<file path="config.mk">
export PLATFORM = asap7
export DESIGN_NAME = universal_shift_reg_flat
export DESIGN_NICKNAME = d
export VERILOG_FILES = /design/src/rtl/universal_shift_reg_if.sv /design/src/rtl/universal_shift_reg.sv /design/src/flat_wrapper.sv
export SDC_FILE = /design/constraint.sdc
export NUM_CORES = 1
export LEC_CHECK = 0
export ABC_AREA = 1
export ABC_CLOCK_PERIOD_IN_PS = 400
export BUFFER_PORTS_ARGS = -buffer_cell BUFx2_ASAP7_75t_R
export CORE_UTILIZATION = 52
export CORNER = WC
export DETAILED_ROUTE_END_ITERATION = 10
export PLACE_DENSITY = 0.88
export SLEW_MARGIN = 10
export SYNTH_ARGS = -nofsm -noshare
export SYNTH_HDL_FRONTEND = slang
export SYNTH_SLANG_ARGS = --single-unit
</file>
<file path="constraint.sdc">
# times in ps, capacitances in fF
create_clock -name clk -period 400 [get_ports clk]
set_input_delay 80 -clock clk [delete_from_list [all_inputs] [get_ports clk]]
set_output_delay 80 -clock clk [all_outputs]
set_load 0.5 [all_outputs]
</file>
<file path="src/rtl/universal_shift_reg_if.sv">
// Command/data bundle for universal_shift_reg. The optional abort signal
// exists only when USR_ABORT_EN is defined.
interface universal_shift_reg_if #(
    parameter int WIDTH = 8,
    parameter int CNT_W = 4
);
    logic             cmd_valid;
    logic             cmd_ready;
    logic [2:0]       cmd_op;
    logic [CNT_W-1:0] cmd_cnt;
    logic [WIDTH-1:0] data_in;
    logic             serial_in;
    logic [WIDTH-1:0] data_out;
    logic             serial_out;
    logic             busy;
    logic             done;
`ifdef USR_ABORT_EN
    logic             abort;
`endif

    modport master (
`ifdef USR_ABORT_EN
        output abort,
`endif
        output cmd_valid, cmd_op, cmd_cnt, data_in, serial_in,
        input  cmd_ready, data_out, serial_out, busy, done
    );

    modport slave (
`ifdef USR_ABORT_EN
        input  abort,
`endif
        input  cmd_valid, cmd_op, cmd_cnt, data_in, serial_in,
        output cmd_ready, data_out, serial_out, busy, done
    );
endinterface

</file>
<file path="src/rtl/universal_shift_reg.sv">
// WIDTH-generic shift engine: load, shift/rotate/arith-shift over N steps with
// valid/ready command handshake. Define USR_ABORT_EN to add a mid-command abort.
module universal_shift_reg #(
    parameter int WIDTH = 8,
    parameter int CNT_W = 4
) (
    input  logic                  clk,
    input  logic                  rst,
    universal_shift_reg_if.slave  bus
);
    localparam logic [2:0] OP_LOAD = 3'b000;
    localparam logic [2:0] OP_SHL  = 3'b001;
    localparam logic [2:0] OP_SHR  = 3'b010;
    localparam logic [2:0] OP_ROL  = 3'b011;
    localparam logic [2:0] OP_ROR  = 3'b100;
    localparam logic [2:0] OP_ASR  = 3'b101;

    typedef enum logic {IDLE, SHIFT} state_t;

    state_t           state_q, state_d;
    logic [WIDTH-1:0] data_q, data_d;
    logic             so_q, so_d;
    logic             done_q, done_d;
    logic [2:0]       op_q, op_d;
    logic [CNT_W-1:0] rem_q, rem_d;

    logic [WIDTH-1:0] step_data;
    logic             step_so;
    logic             accept;
    logic             abort_req;

    assign accept = bus.cmd_valid && (state_q == IDLE);

`ifdef USR_ABORT_EN
    assign abort_req = bus.abort;
`else
    assign abort_req = 1'b0;
`endif

    // Single-bit step of the latched op; serial_in is sampled live here.
    always_comb begin
        step_data = data_q;
        step_so   = so_q;
        case (op_q)
            OP_SHL: begin
                step_data = {data_q[WIDTH-2:0], bus.serial_in};
                step_so   = data_q[WIDTH-1];
            end
            OP_SHR: begin
                step_data = {bus.serial_in, data_q[WIDTH-1:1]};
                step_so   = data_q[0];
            end
            OP_ROL: begin
                step_data = {data_q[WIDTH-2:0], data_q[WIDTH-1]};
                step_so   = data_q[WIDTH-1];
            end
            OP_ROR: begin
                step_data = {data_q[0], data_q[WIDTH-1:1]};
                step_so   = data_q[0];
            end
            OP_ASR: begin
                step_data = {data_q[WIDTH-1], data_q[WIDTH-1:1]};
                step_so   = data_q[0];
            end
            default: ;
        endcase
    end

    always_comb begin
        state_d = state_q;
        data_d  = data_q;
        so_d    = so_q;
        done_d  = 1'b0;
        op_d    = op_q;
        rem_d   = rem_q;
        case (state_q)
            IDLE: begin
                if (accept) begin
                    case (bus.cmd_op)
                        OP_LOAD: begin
                            data_d = bus.data_in;
                            done_d = 1'b1;
                        end
                        OP_SHL, OP_SHR, OP_ROL, OP_ROR, OP_ASR: begin
                            if (bus.cmd_cnt == '0) begin
                                done_d = 1'b1;
                            end else begin
                                state_d = SHIFT;
                                op_d    = bus.cmd_op;
                                rem_d   = bus.cmd_cnt;
                            end
                        end
                        default: done_d = 1'b1;
                    endcase
                end
            end
            SHIFT: begin
                if (abort_req) begin
                    state_d = IDLE;
                    done_d  = 1'b1;
                end else begin
                    data_d = step_data;
                    so_d   = step_so;
                    rem_d  = rem_q - CNT_W'(1);
                    if (rem_q == CNT_W'(1)) begin
                        state_d = IDLE;
                        done_d  = 1'b1;
                    end
                end
            end
            default: state_d = IDLE;
        endcase
    end

    always_ff @(posedge clk or posedge rst) begin
        if (rst) begin
            state_q <= IDLE;
            data_q  <= '0;
            so_q    <= 1'b0;
            done_q  <= 1'b0;
            op_q    <= OP_LOAD;
            rem_q   <= '0;
        end else begin
            state_q <= state_d;
            data_q  <= data_d;
            so_q    <= so_d;
            done_q  <= done_d;
            op_q    <= op_d;
            rem_q   <= rem_d;
        end
    end

    assign bus.cmd_ready  = (state_q == IDLE);
    assign bus.busy       = (state_q == SHIFT);
    assign bus.data_out   = data_q;
    assign bus.serial_out = so_q;
    assign bus.done       = done_q;
endmodule
</file>
<file path="src/flat_wrapper.sv">
// flat-port wrapper written by rule: the top's interface ports become plain ports
module universal_shift_reg_flat 
#(
    parameter int WIDTH = 8,
    parameter int CNT_W = 4
)
  (clk, rst, bus_cmd_valid, bus_cmd_op, bus_cmd_cnt, bus_data_in, bus_serial_in, bus_cmd_ready, bus_data_out, bus_serial_out, bus_busy, bus_done);
  universal_shift_reg_if #(.WIDTH(WIDTH), .CNT_W(CNT_W)) bus_i ();
  input  logic clk;
  input  logic rst;
  input wire logic [$bits(bus_i.cmd_valid)-1:0] bus_cmd_valid;
  input wire logic [$bits(bus_i.cmd_op)-1:0] bus_cmd_op;
  input wire logic [$bits(bus_i.cmd_cnt)-1:0] bus_cmd_cnt;
  input wire logic [$bits(bus_i.data_in)-1:0] bus_data_in;
  input wire logic [$bits(bus_i.serial_in)-1:0] bus_serial_in;
  output wire logic [$bits(bus_i.cmd_ready)-1:0] bus_cmd_ready;
  output wire logic [$bits(bus_i.data_out)-1:0] bus_data_out;
  output wire logic [$bits(bus_i.serial_out)-1:0] bus_serial_out;
  output wire logic [$bits(bus_i.busy)-1:0] bus_busy;
  output wire logic [$bits(bus_i.done)-1:0] bus_done;
  assign bus_i.cmd_valid = bus_cmd_valid;
  assign bus_i.cmd_op = bus_cmd_op;
  assign bus_i.cmd_cnt = bus_cmd_cnt;
  assign bus_i.data_in = bus_data_in;
  assign bus_i.serial_in = bus_serial_in;
  assign bus_cmd_ready = bus_i.cmd_ready;
  assign bus_data_out = bus_i.data_out;
  assign bus_serial_out = bus_i.serial_out;
  assign bus_busy = bus_i.busy;
  assign bus_done = bus_i.done;
  universal_shift_reg #(.WIDTH(WIDTH), .CNT_W(CNT_W)) u_core (.clk(clk), .rst(rst), .bus(bus_i));
endmodule
</file>
==> metrics.sh, run 1 <==
LARGEST_CLOCK_SKEW_IN_THE_FINAL_DESIGN_PS=6.37
SYNTH_LARGEST_TYPE_AREA_FRACTION=0.312
RSZ_0062_RAISED_AFTER_GLOBAL_ROUTING='no'
SYNTH-SEQ-AREA-SHARE=0.312
FINAL_HOLD_VIOL_COUNT=0
SYN-INSTANCE-COUNT=163
MAX-CLOCK-PATH-BUFFERS=2
IR_DROP_V=0.00437
CELLPOWERDENSITY_nW_PER_UM2=14100
ANTENNA_CELLS_INSERTED=0
P_COMB_FRAC=0.683
RUN_STATUS='completed'
SEQ_CELLS_POST_SYNTH=18
FINAL_SETUP_VIOLATION_COUNT=0
SEQ_POWER_SHARE=0.267
SYNTH.CELL_AREA_UM2=21.9
YOSYSWARNINGCOUNT=1
AREA.GROWTH.SYNTH_TO_FINAL_PCT=20.1
POSTROUTEANTENNANETS=0
NETLIST_TOP_CELLS_AREA='DFFASRHQNx1, NAND2x1, OAI21x1, NAND3x1, AOI21x1'
BOUNDARYPINS=31
RESIDUAL_DRC_COUNT=0
SLOWEST_STAGE='DFFASRHQNx1'
FINALCRITPERIODSHARE=0.962
POST_DRT_WL_PER_CELL_UM=1.41
NUMBER_OF_PLACED_INSTANCES_TAPS_INCLUDED=259
DIE_WIDTH_UM=8.49
CTS_BUFFERS=3
VIASPERCELL=5.74
TOTAL_POWER_W=0.000371
MAX_SLEW.WORST_PIN.SLEW_PS=248
CLK_PIN_SLEW_WORST_PATHS_PS=47
WORSTPATHARRIVAL_PS=305
IO_BUFFERS=30
TOTALWIRELENGTH_UM=371
MAX_CAP_VIOLATIONS=0
DP.FINAL_HPWL_UM=310
YOSYS.CELL_COUNT.TOP_TYPE='NAND2x1'
GRT_START_MAX_NET_PINS=19
MAXSLEWVIOLCOUNT=0
TYPE_OF_THE_SETUP_PATH_WITH_THE_LEAST_SLACK='flip-flop to primary output'
CELLINTERNALPOWER_W=0.000188
FIRST_GLOBAL_VIAS=1495
POST_SYNTH_MOST_FREQUENT_CELLS='NAND2x1, INVx1, DFFASRHQNx1'
DETAILED_ROUTE_ITER0_VIOLATIONS=13
FMAX_MHz=2600
DRT_FIRST_PASS_ITERS=3
GRT_OVERFLOW_TOTAL=0
SETUP_TNS_PS=0
DESIGN.DIE.AREA_UM2=72.0
SETUP_SLACK_PS=15.0
CLOCK_POWER_SHARE=0.049
DIE_H_UM=8.49
SW_POWER_W=0.000183
GLOBALPLACE.CONGESTION=0.517
PLACEMENT_ROWS=23
TIMING.CRITICAL_PATH.REQUIRED_PS=320
POSTLAYOUTCOREUTIL=0.658
SYN_AVG_CELL_AREA_UM2=0.134
CORE_AREA_UM2=39.9
EFFECTIVE_UTILIZATION_AT_FLOORPLAN=0.548
MAXSLEWHEADROOM=0.224
SYNTH_ASYNC_SR_FLOP_SHARE=1.00
YOSYS.AREA.TOP_TYPE='DFFASRHQNx1'
SYNTH_CELL_TYPE_COUNT=26
FIN_CRIT_PS=385
CLK_LATENCY_PS=66
CTS.SINK_COUNT=18
GLOBAL_ROUTE_WIRE_LENGTH_BEFORE_REPAIR_UM=645
LAYOUT.NETS=238
GLOBALROUTETOTALUTIL=0.0718
CP-END-KIND='primary output'
TIMING.CRITICAL_PATH.FANOUT_MAX=12
CLOCKROOTBUFFER='BUFx2'
WORST_HOLD_PATH_TYPE='primary input to flip-flop'
CP-START-KIND='flip-flop'
YOSYS_MOST_USED_DFF='DFFASRHQNx1'
NUM-FILL-CELLS=230
TRITONCTS='done'
SWITCHING_SHARE=0.493
POST_CTS_HOLD_BUFFER_COUNT=0
FINISH.CELL_COUNT_WITHOUT_FILLERS=263
P_LEAK_nW=224
PRECTSSETUPSLACK_PS=31.3
DR_TOTAL_VIAS=1509
CRITICAL_PATH.MAX_STAGE_DELAY_PS=129
CTS.HTREE.LEVELS=1
TIMING.CRITICAL_PATH.CELLS='INVx4 > BUFx4f > BUFx2'
POST_ROUTE_CELLS_DRIVE_ABOVE_1_SHARE=0.295
-- critical path: cells and delay by family (launching register included) --
family | cells | cell delay (ps)
buffers and inverters | 3 | 107
DFF | 1 | 129
-- power by group through the flow --
stage	clock network, W	registers, W	logic, W
3_5_place_dp	0	0.000101	0.000252
5_1_grt	0.0000199	0.000101	0.000269
3_3_place_gp	0	0.000100	0.000250
4_1_cts	0.0000193	0.0000991	0.000255
2_1_floorplan	0	0.0000939	0.000226
6_report	0.0000183	0.0000991	0.000254
-- routing by layer --
layer / up-vias / share of wire / wire [um] / GRT usage
M7: - / 0 / 0 / 0
M6: 0 / 0 / 0 / 0
M5: 0 / 0.046 / 17 / 0.0263
M4: 17 / 0.084 / 31 / 0.0197
M3: 70 / 0.50 / 185 / 0.149
M2: 806 / 0.37 / 137 / 0.155
M1: 616 / - / - / -
-- final timing paths --
check | startpoint | endpoint | slack [ps] | depth (start not counted)
setup / recovery | u_core.bus.busy | bus_busy | 15 | 3
min in group asynchronous | rst | u_core.bus.busy | 71 | 2
hold / removal | bus_data_in[1] | u_core.bus.data_out[1] | 40 | 3
hold reg to reg | u_core.bus.serial_out | u_core.bus.serial_out | 105 | 2
max in group asynchronous | rst | u_core.bus.data_out[4] | 278 | 2
setup reg to reg | u_core.bus.busy | u_core.rem_q[3] | 25 | 6
-- layout make-up --
cell class | count | area (um2) | share of cell area
Clock buffer | 3 | 0.219 | 0.00832
Inverter | 25 | 1.24 | 0.0472
Multi-Input combinational cell | 113 | 12.7 | 0.484
Sequential cell | 18 | 6.82 | 0.260
Tap cell | 46 | 1.34 | 0.0511
Tie cell | 18 | 0.787 | 0.0300
Timing Repair Buffer | 40 | 3.15 | 0.120
-- cell usage in the layout (no fill, tap or decap), types with 8 or more instances in the layout --
cell,n
NOR2x1,13
DFFASRHQNx1,18
AOI21x1,12
OAI22x1,8
NAND3x1,12
TIEHIx1,18
INVx1,19
NAND2x1,31
BUFx2,37
OAI21x1,17
-- logic make-up (layout without fill, tap and decap cells) --
logic type             after synthesis  after routing  share of synthesized area
other                                1             18                    0.00200
buffers and inverters               31             68                      0.105
flip-flops                          18             18                      0.312
AND/OR/NAND/NOR                     69             69                      0.333
XOR/XNOR                             1              1                    0.00733
AO/OA/AOI/OAI                       43             43                      0.240
-- flip-flops by register name, indices dropped and copies added (netlist names) --
| signal | flops |
|---|---|
| u_core.bus.busy | 1 |
| u_core.bus.data_out | 8 |
| u_core.bus.done | 1 |
| u_core.bus.serial_out | 1 |
| u_core.op_q | 3 |
| u_core.rem_q | 4 |
-- per-stage QoR --
| stage | hold slack [ps] | instance area (um2) |
|---|---|---|
| 5_1_grt | 36.4 | 26.3 |
| 2_1_floorplan | 88.5 | 22.6 |
| 3_3_place_gp | 106 | 25.9 |
| 3_5_place_dp | 106 | 25.9 |
| 4_1_cts | 37.3 | 26.2 |
| 6_report | 40.0 | 26.3 |
-- timing repair --
action / in CTS / in global routing
setup buffers: 1 / 0
endpoints found under the setup margin: 2 / 6
gates cloned: 0 / 0
resized for setup: 0 / 3
(Power assumes the default switching activity.)
==> run 2, diff against run 1 <==
RECOVER_POWER = 100   (was unset)
SKIP_LAST_GASP = 1   (was unset)
==> metrics.sh, run 2 (synthesized netlist as in run 1, its figures left out) <==
LARGEST_CLOCK_SKEW_IN_THE_FINAL_DESIGN_PS=6.37  # about the same
SW_POWER_W=0.000181  # was 0.000183 W
MIN_DELAY_PATH_DEPTH=3  # unchanged
FMAX_MHz=2600  # about the same
CLOCK_POWER_SHARE=0.050  # was 0.049
CLK_PIN_SLEW_WORST_PATHS_PS=47  # about the same
BUSIEST_LAYER='M2'  # unchanged
GLOBALROUTETOTALUTIL=0.0718  # unchanged
SWITCHING_SHARE=0.492  # was 0.493
POST_ROUTE_CELLS_DRIVE_ABOVE_1_SHARE=0.286  # was 0.295
DR_TOTAL_VIAS=1511  # was 1509
GLOBALROUTEM2UTIL=0.155  # unchanged
R2R_CELLS=6  # unchanged
CELLPOWERDENSITY_nW_PER_UM2=14100  # about the same
GRT_START_MAX_NET_PINS=19  # unchanged
CTS_BUFFERS=3  # unchanged
VIASPERCELL=5.75  # was 5.74
CP-END-KIND='primary output'  # unchanged
DESIGN.DIE.AREA_UM2=72.0  # unchanged
AREA_USED_BY_MULTI_INPUT_COMBINATIONAL_LOGIC_UM2=12.7  # about the same
FINAL_HOLD_VIOL_COUNT=0  # unchanged
GLOBAL_ROUTE_WIRE_LENGTH_BEFORE_REPAIR_UM=645  # unchanged
DETAILED_ROUTE_ITER0_VIOLATIONS=11  # was 13
MAX_SLEW.WORST_PIN.SLEW_PS=248  # about the same
TRITONCTS='done'  # unchanged
PLACEMENT_ROWS=23  # unchanged
MAX_CAP_VIOLATIONS=0  # unchanged
GRT_OVERFLOW_TOTAL=0  # unchanged
POST_DRT_WL_PER_CELL_UM=1.41  # unchanged
POSTROUTEANTENNANETS=0  # unchanged
POST_CTS_HOLD_BUFFER_COUNT=0  # unchanged
EFFECTIVE_UTILIZATION_AT_FLOORPLAN=0.548  # unchanged
TOTALWIRELENGTH_UM=371  # unchanged
RESIDUAL_DRC_COUNT=0  # unchanged
FINAL_COMMON_CELL='BUFx2'  # unchanged
CTS.HTREE.LEVELS=1  # unchanged
DIE_H_UM=8.49  # unchanged
DRT_FIRST_PASS_ITERS=3  # unchanged
BOUNDARYPINS=31  # unchanged
RUN_STATUS='completed'  # unchanged
SETUP_TNS_PS=0  # unchanged
TIMING.CRITICAL_PATH.FANOUT_MAX=12  # unchanged
RSZ_0062_RAISED_AFTER_GLOBAL_ROUTING='no'  # unchanged
CLOCKROOTBUFFER='BUFx2'  # unchanged
TYPE_OF_THE_SETUP_PATH_WITH_THE_LEAST_SLACK='flip-flop to primary output'  # unchanged
ANTENNA_CELLS_INSERTED=0  # unchanged
MAX-CLOCK-PATH-BUFFERS=2  # unchanged
CORE_AREA_UM2=39.9  # unchanged
MAXSLEWVIOLCOUNT=0  # unchanged
CRITICAL_PATH.MAX_STAGE_DELAY_PS=128  # was 129 ps
FIN_CRIT_PS=384  # was 385 ps
MOSTFREQUENTLAYOUTCELLS='BUFx2, NAND2x1, INVx1, DFFASRHQNx1, TIEHIx1'  # unchanged
CELLINTERNALPOWER_W=0.000187  # was 0.000188 W
CLK_LATENCY_PS=66  # about the same
AREA.GROWTH.SYNTH_TO_FINAL_PCT=19.7  # was 20.1%
GRT.M4_USAGE=0.0197  # unchanged
P_LEAK_nW=222  # was 224 nW
WORST_HOLD_PATH_TYPE='primary input to flip-flop'  # unchanged
AREA.SEQUENTIAL_UM2=6.82  # unchanged
USE_M3=0.149  # unchanged
FINAL_SETUP_VIOLATION_COUNT=0  # unchanged
TIMING.CRITICAL_PATH.CELLS='INVx4 > BUFx4f > BUFx2'  # unchanged
SLOWEST_STAGE='DFFASRHQNx1'  # unchanged
P_COMB_FRAC=0.682  # was 0.683
CTS.SINK_COUNT=18  # unchanged
LAYOUT.NETS=238  # unchanged
FINALCRITPERIODSHARE=0.960  # was 0.962
TIMING.CRITICAL_PATH.REQUIRED_PS=320  # about the same
DIE_WIDTH_UM=8.49  # unchanged
FIRST_GLOBAL_VIAS=1495  # unchanged
LARGEST_REG_FLOPS=8  # unchanged
NUM-FILL-CELLS=233  # was 230
TOTAL_POWER_W=0.000369  # was 0.000371 W
CP-START-KIND='flip-flop'  # unchanged
DP.FINAL_HPWL_UM=310  # unchanged
GLOBALPLACE.CONGESTION=0.517  # unchanged
IO_BUFFERS=30  # unchanged
WORSTPATHARRIVAL_PS=304  # was 305 ps
IR_DROP_V=0.00435  # was 0.00437 V
MAXSLEWHEADROOM=0.223  # was 0.224
REGTOREGSETUPSLACK_PS=21  # was 25 ps
SEQ_POWER_SHARE=0.268  # was 0.267
-- run 2: changes by cell type in the layout (fill, tap and decap cells not counted) --
cell    delta
NOR2x2     -1
INVx2      -1
INVx1      +1
NOR2x1     +1
BUFx2      +1
BUFx3      -1
-- run 2: metrics by stage --
step / instance area [um2] / hold WS [ps] / worst slack [ps] / utilization / cells
6_report: 26.2 / 40.0 / 16.1 / 0.656 / 263
5_1_grt: 26.2 / 36.4 / 3.08 / 0.656 / 263
2_1_floorplan: 22.6 / 88.5 / 27.6 / - / 180
3_5_place_dp: 25.9 / 106 / 31.3 / 0.649 / 259
4_1_cts: 26.2 / 37.3 / 5.91 / 0.657 / 263
3_3_place_gp: 25.9 / 106 / 40.9 / 0.649 / 259
-- run 2: worst max-delay path, delay by kind of cell, from the launching register on --
family,cells,cell delay (ps)
flops,1,128
buf+inv,3,107
-- run 2: area by class of cell --
type,instances,area share
Tap cell,46,0.0512
Clock buffer,3,0.00835
Inverter,25,0.0468
Sequential cell,18,0.261
Timing Repair Buffer,40,0.120
Multi-Input combinational cell,113,0.483
Tie cell,18,0.0301
-- run 2: worst paths after layout --
check                                 startpoint                     end
setup / recovery                 u_core.bus.busy                bus_busy
hold / removal                    bus_data_in[1]  u_core.bus.data_out[1]
setup reg to reg                 u_core.bus.busy         u_core.rem_q[3]
hold reg to reg            u_core.bus.serial_out   u_core.bus.serial_out
max in group asynchronous                    rst  u_core.bus.data_out[4]
min in group asynchronous                    rst         u_core.bus.busy
-- run 2: metal layers --
layer	vias up	wire length (um)
M4	17	31
M7	-	0
M5	0	17
M1	616	-
M6	0	0
M2	806	136
M3	72	186
-- run 2: repair_timing --
action,in CTS,in global routing
setup buffers,1,0
hold endpoints to repair,0,0
endpoints found under the setup margin,2,6
resized for setup,0,3
-- run 2: power by group through the flow --
stage	Combinational, W	Clock [W]	Sequential [W]
final	0.000252	0.0000183	0.0000988
after global routing	0.000267	0.0000199	0.000101
after CTS	0.000255	0.0000193	0.0000991
after detailed placement	0.000252	0	0.000101
after global placement	0.000250	0	0.000100
after floorplan	0.000226	0	0.0000939
==> run 3, diff against run 2 <==
RECOVER_POWER = 50   (was 100)
==> metrics.sh, run 3 (synthesized netlist as in run 1, its figures left out) <==
RUN_STATUS='completed'  # unchanged
WORSTPATHARRIVAL_PS=304  # about the same
TYPE_OF_THE_SETUP_PATH_WITH_THE_LEAST_SLACK='flip-flop to primary output'  # unchanged
TIMING.CRITICAL_PATH.REQUIRED_PS=320  # about the same
RESIDUAL_DRC_COUNT=0  # unchanged
EFFECTIVE_UTILIZATION_AT_FLOORPLAN=0.548  # unchanged
AREA.GROWTH.SYNTH_TO_FINAL_PCT=20.0  # was 19.7%
CTS_BUFFERS=3  # unchanged
POST_ROUTE_CELLS_DRIVE_ABOVE_1_SHARE=0.290  # was 0.286
SETUP_TNS_PS=0  # unchanged
DP.FINAL_HPWL_UM=310  # unchanged
MAXSLEWHEADROOM=0.223  # about the same
WORST_HOLD_PATH_TYPE='primary input to flip-flop'  # unchanged
CTS.HTREE.LEVELS=1  # unchanged
MAXSLEWVIOLCOUNT=0  # unchanged
USE_M3=0.149  # unchanged
GLOBAL_ROUTE_WIRE_LENGTH_BEFORE_REPAIR_UM=645  # unchanged
POSTROUTEANTENNANETS=0  # unchanged
VIASPERCELL=5.73  # was 5.75
BOUNDARYPINS=31  # unchanged
FINAL_COMMON_CELL='BUFx2'  # unchanged
TOTAL_POWER_W=0.000370  # was 0.000369 W
IR_DROP_V=0.00437  # was 0.00435 V
FINALCRITPERIODSHARE=0.960  # about the same
TIMING.HOLD.WS_PS=40.0  # about the same
TRITONCTS='done'  # unchanged
WL_M3_UM=185  # was 186 um
POSTLAYOUTCOREUTIL=0.658  # was 0.656
FIRST_GLOBAL_VIAS=1495  # unchanged
GRT_START_MAX_NET_PINS=19  # unchanged
DRT_FIRST_PASS_ITERS=3  # unchanged
POST_CTS_HOLD_BUFFER_COUNT=0  # unchanged
LARGEST_REG_FLOPS=8  # unchanged
CLOCKROOTBUFFER='BUFx2'  # unchanged
CELLPOWERDENSITY_nW_PER_UM2=14100  # about the same
DETAILED_ROUTE_ITER0_VIOLATIONS=13  # was 11
GLOBALROUTEM2UTIL=0.155  # unchanged
CP-START-KIND='flip-flop'  # unchanged
IO_BUFFERS=30  # unchanged
DESIGN.DIE.AREA_UM2=72.0  # unchanged
CORE_AREA_UM2=39.9  # unchanged
MAX-CLOCK-PATH-BUFFERS=2  # unchanged
FIN_CRIT_PS=384  # about the same
FINAL_SETUP_VIOLATION_COUNT=0  # unchanged
PLACEMENT_ROWS=23  # unchanged
GRT_OVERFLOW_TOTAL=0  # unchanged
DRT-M2-WL_UM=137  # was 136 um
CLK_PIN_SLEW_WORST_PATHS_PS=47  # about the same
POST_DRT_WL_PER_CELL_UM=1.41  # unchanged
FMAX_MHz=2600  # about the same
LARGEST_CLOCK_SKEW_IN_THE_FINAL_DESIGN_PS=6.37  # about the same
GLOBALPLACE.CONGESTION=0.517  # unchanged
DETAILROUTE.WIRELENGTH.M4_UM=31  # unchanged
TIMING.CRITICAL_PATH.FANOUT_MAX=12  # unchanged
CLK_LATENCY_PS=66  # about the same
TOTALWIRELENGTH_UM=371  # unchanged
FINAL_HOLD_VIOL_COUNT=0  # unchanged
MAX_CAP_VIOLATIONS=0  # unchanged
BUSIEST_LAYER='M2'  # unchanged
DIE_H_UM=8.49  # unchanged
CTS.SINK_COUNT=18  # unchanged
LAYOUT.NETS=238  # unchanged
RSZ_0062_RAISED_AFTER_GLOBAL_ROUTING='no'  # unchanged
GLOBALROUTETOTALUTIL=0.0718  # unchanged
DR_TOTAL_VIAS=1508  # was 1511
P_LEAK_nW=223  # was 222 nW
CP-END-KIND='primary output'  # unchanged
MAX_SLEW.WORST_PIN.SLEW_PS=248  # about the same
DIE_WIDTH_UM=8.49  # unchanged
GRT.M4_USAGE=0.0197  # unchanged
MOSTFREQUENTLAYOUTCELLS='BUFx2, NAND2x1, INVx1, DFFASRHQNx1, TIEHIx1'  # unchanged
ANTENNA_CELLS_INSERTED=0  # unchanged
## run 3: cell count changes in the layout (fill, tap and decap cells not counted)
cell	delta
NOR2x2	+1
NOR2x1	-1
## run 3: area by class of cell
| class | instances | area (um2) |
|---|---|---|
| clock buffer | 3 | 0.219 |
| tie | 18 | 0.787 |
| multi-input combinational | 113 | 12.7 |
| inverter | 25 | 1.22 |
| sequential | 18 | 6.82 |
| fill | 232 | 13.7 |
| tap | 46 | 1.34 |
| timing repair buffer | 40 | 3.13 |
## run 3: per-stage QoR
step	setup WS [ps]	cells	cell area, um2
after detailed placement	31.3	259	25.9
final	15.9	263	26.2
after floorplan	27.6	180	22.6
after global placement	40.9	259	25.9
after global routing	3.08	263	26.2
after CTS	5.91	263	26.2
## run 3: worst paths after layout
kind                                  startpoint                endpoint  slack (ps)  depth (start not counted)
setup / recovery                 u_core.bus.busy                bus_busy          16                          3
hold / removal                    bus_data_in[1]  u_core.bus.data_out[1]          40                          3
setup reg to reg                 u_core.bus.busy         u_core.rem_q[3]          21                          6
hold reg to reg            u_core.bus.serial_out   u_core.bus.serial_out         105                          2
max in group asynchronous                    rst  u_core.bus.data_out[4]         278                          2
min in group asynchronous                    rst         u_core.bus.busy          71                          2
## run 3: worst max-delay path: stages (launching register included)
cell,delay [ps]
DFFASRHQNx1,129
INVx4,23
BUFx4f,47
BUFx2,37
## run 3: what timing repair did
item                                   in CTS  in global routing
gates resized for setup                     0                  3
gates cloned                                0                  0
endpoints found under the hold margin       0                  0
setup endpoints to repair                   2                  6
setup buffers                               1                  0
## run 3: layer usage
layer,up-vias,part of all wire
M7,-,0
M6,0,0
M5,0,0.046
M4,17,0.084
M3,70,0.50
M2,805,0.37
M1,616,-
## run 3: report_power, final
part	internal (W)	switching, W
logic	0.000107	0.000146
registers	0.0000748	0.0000240
clock network	0.00000608	0.0000122
total	0.000187	0.000182
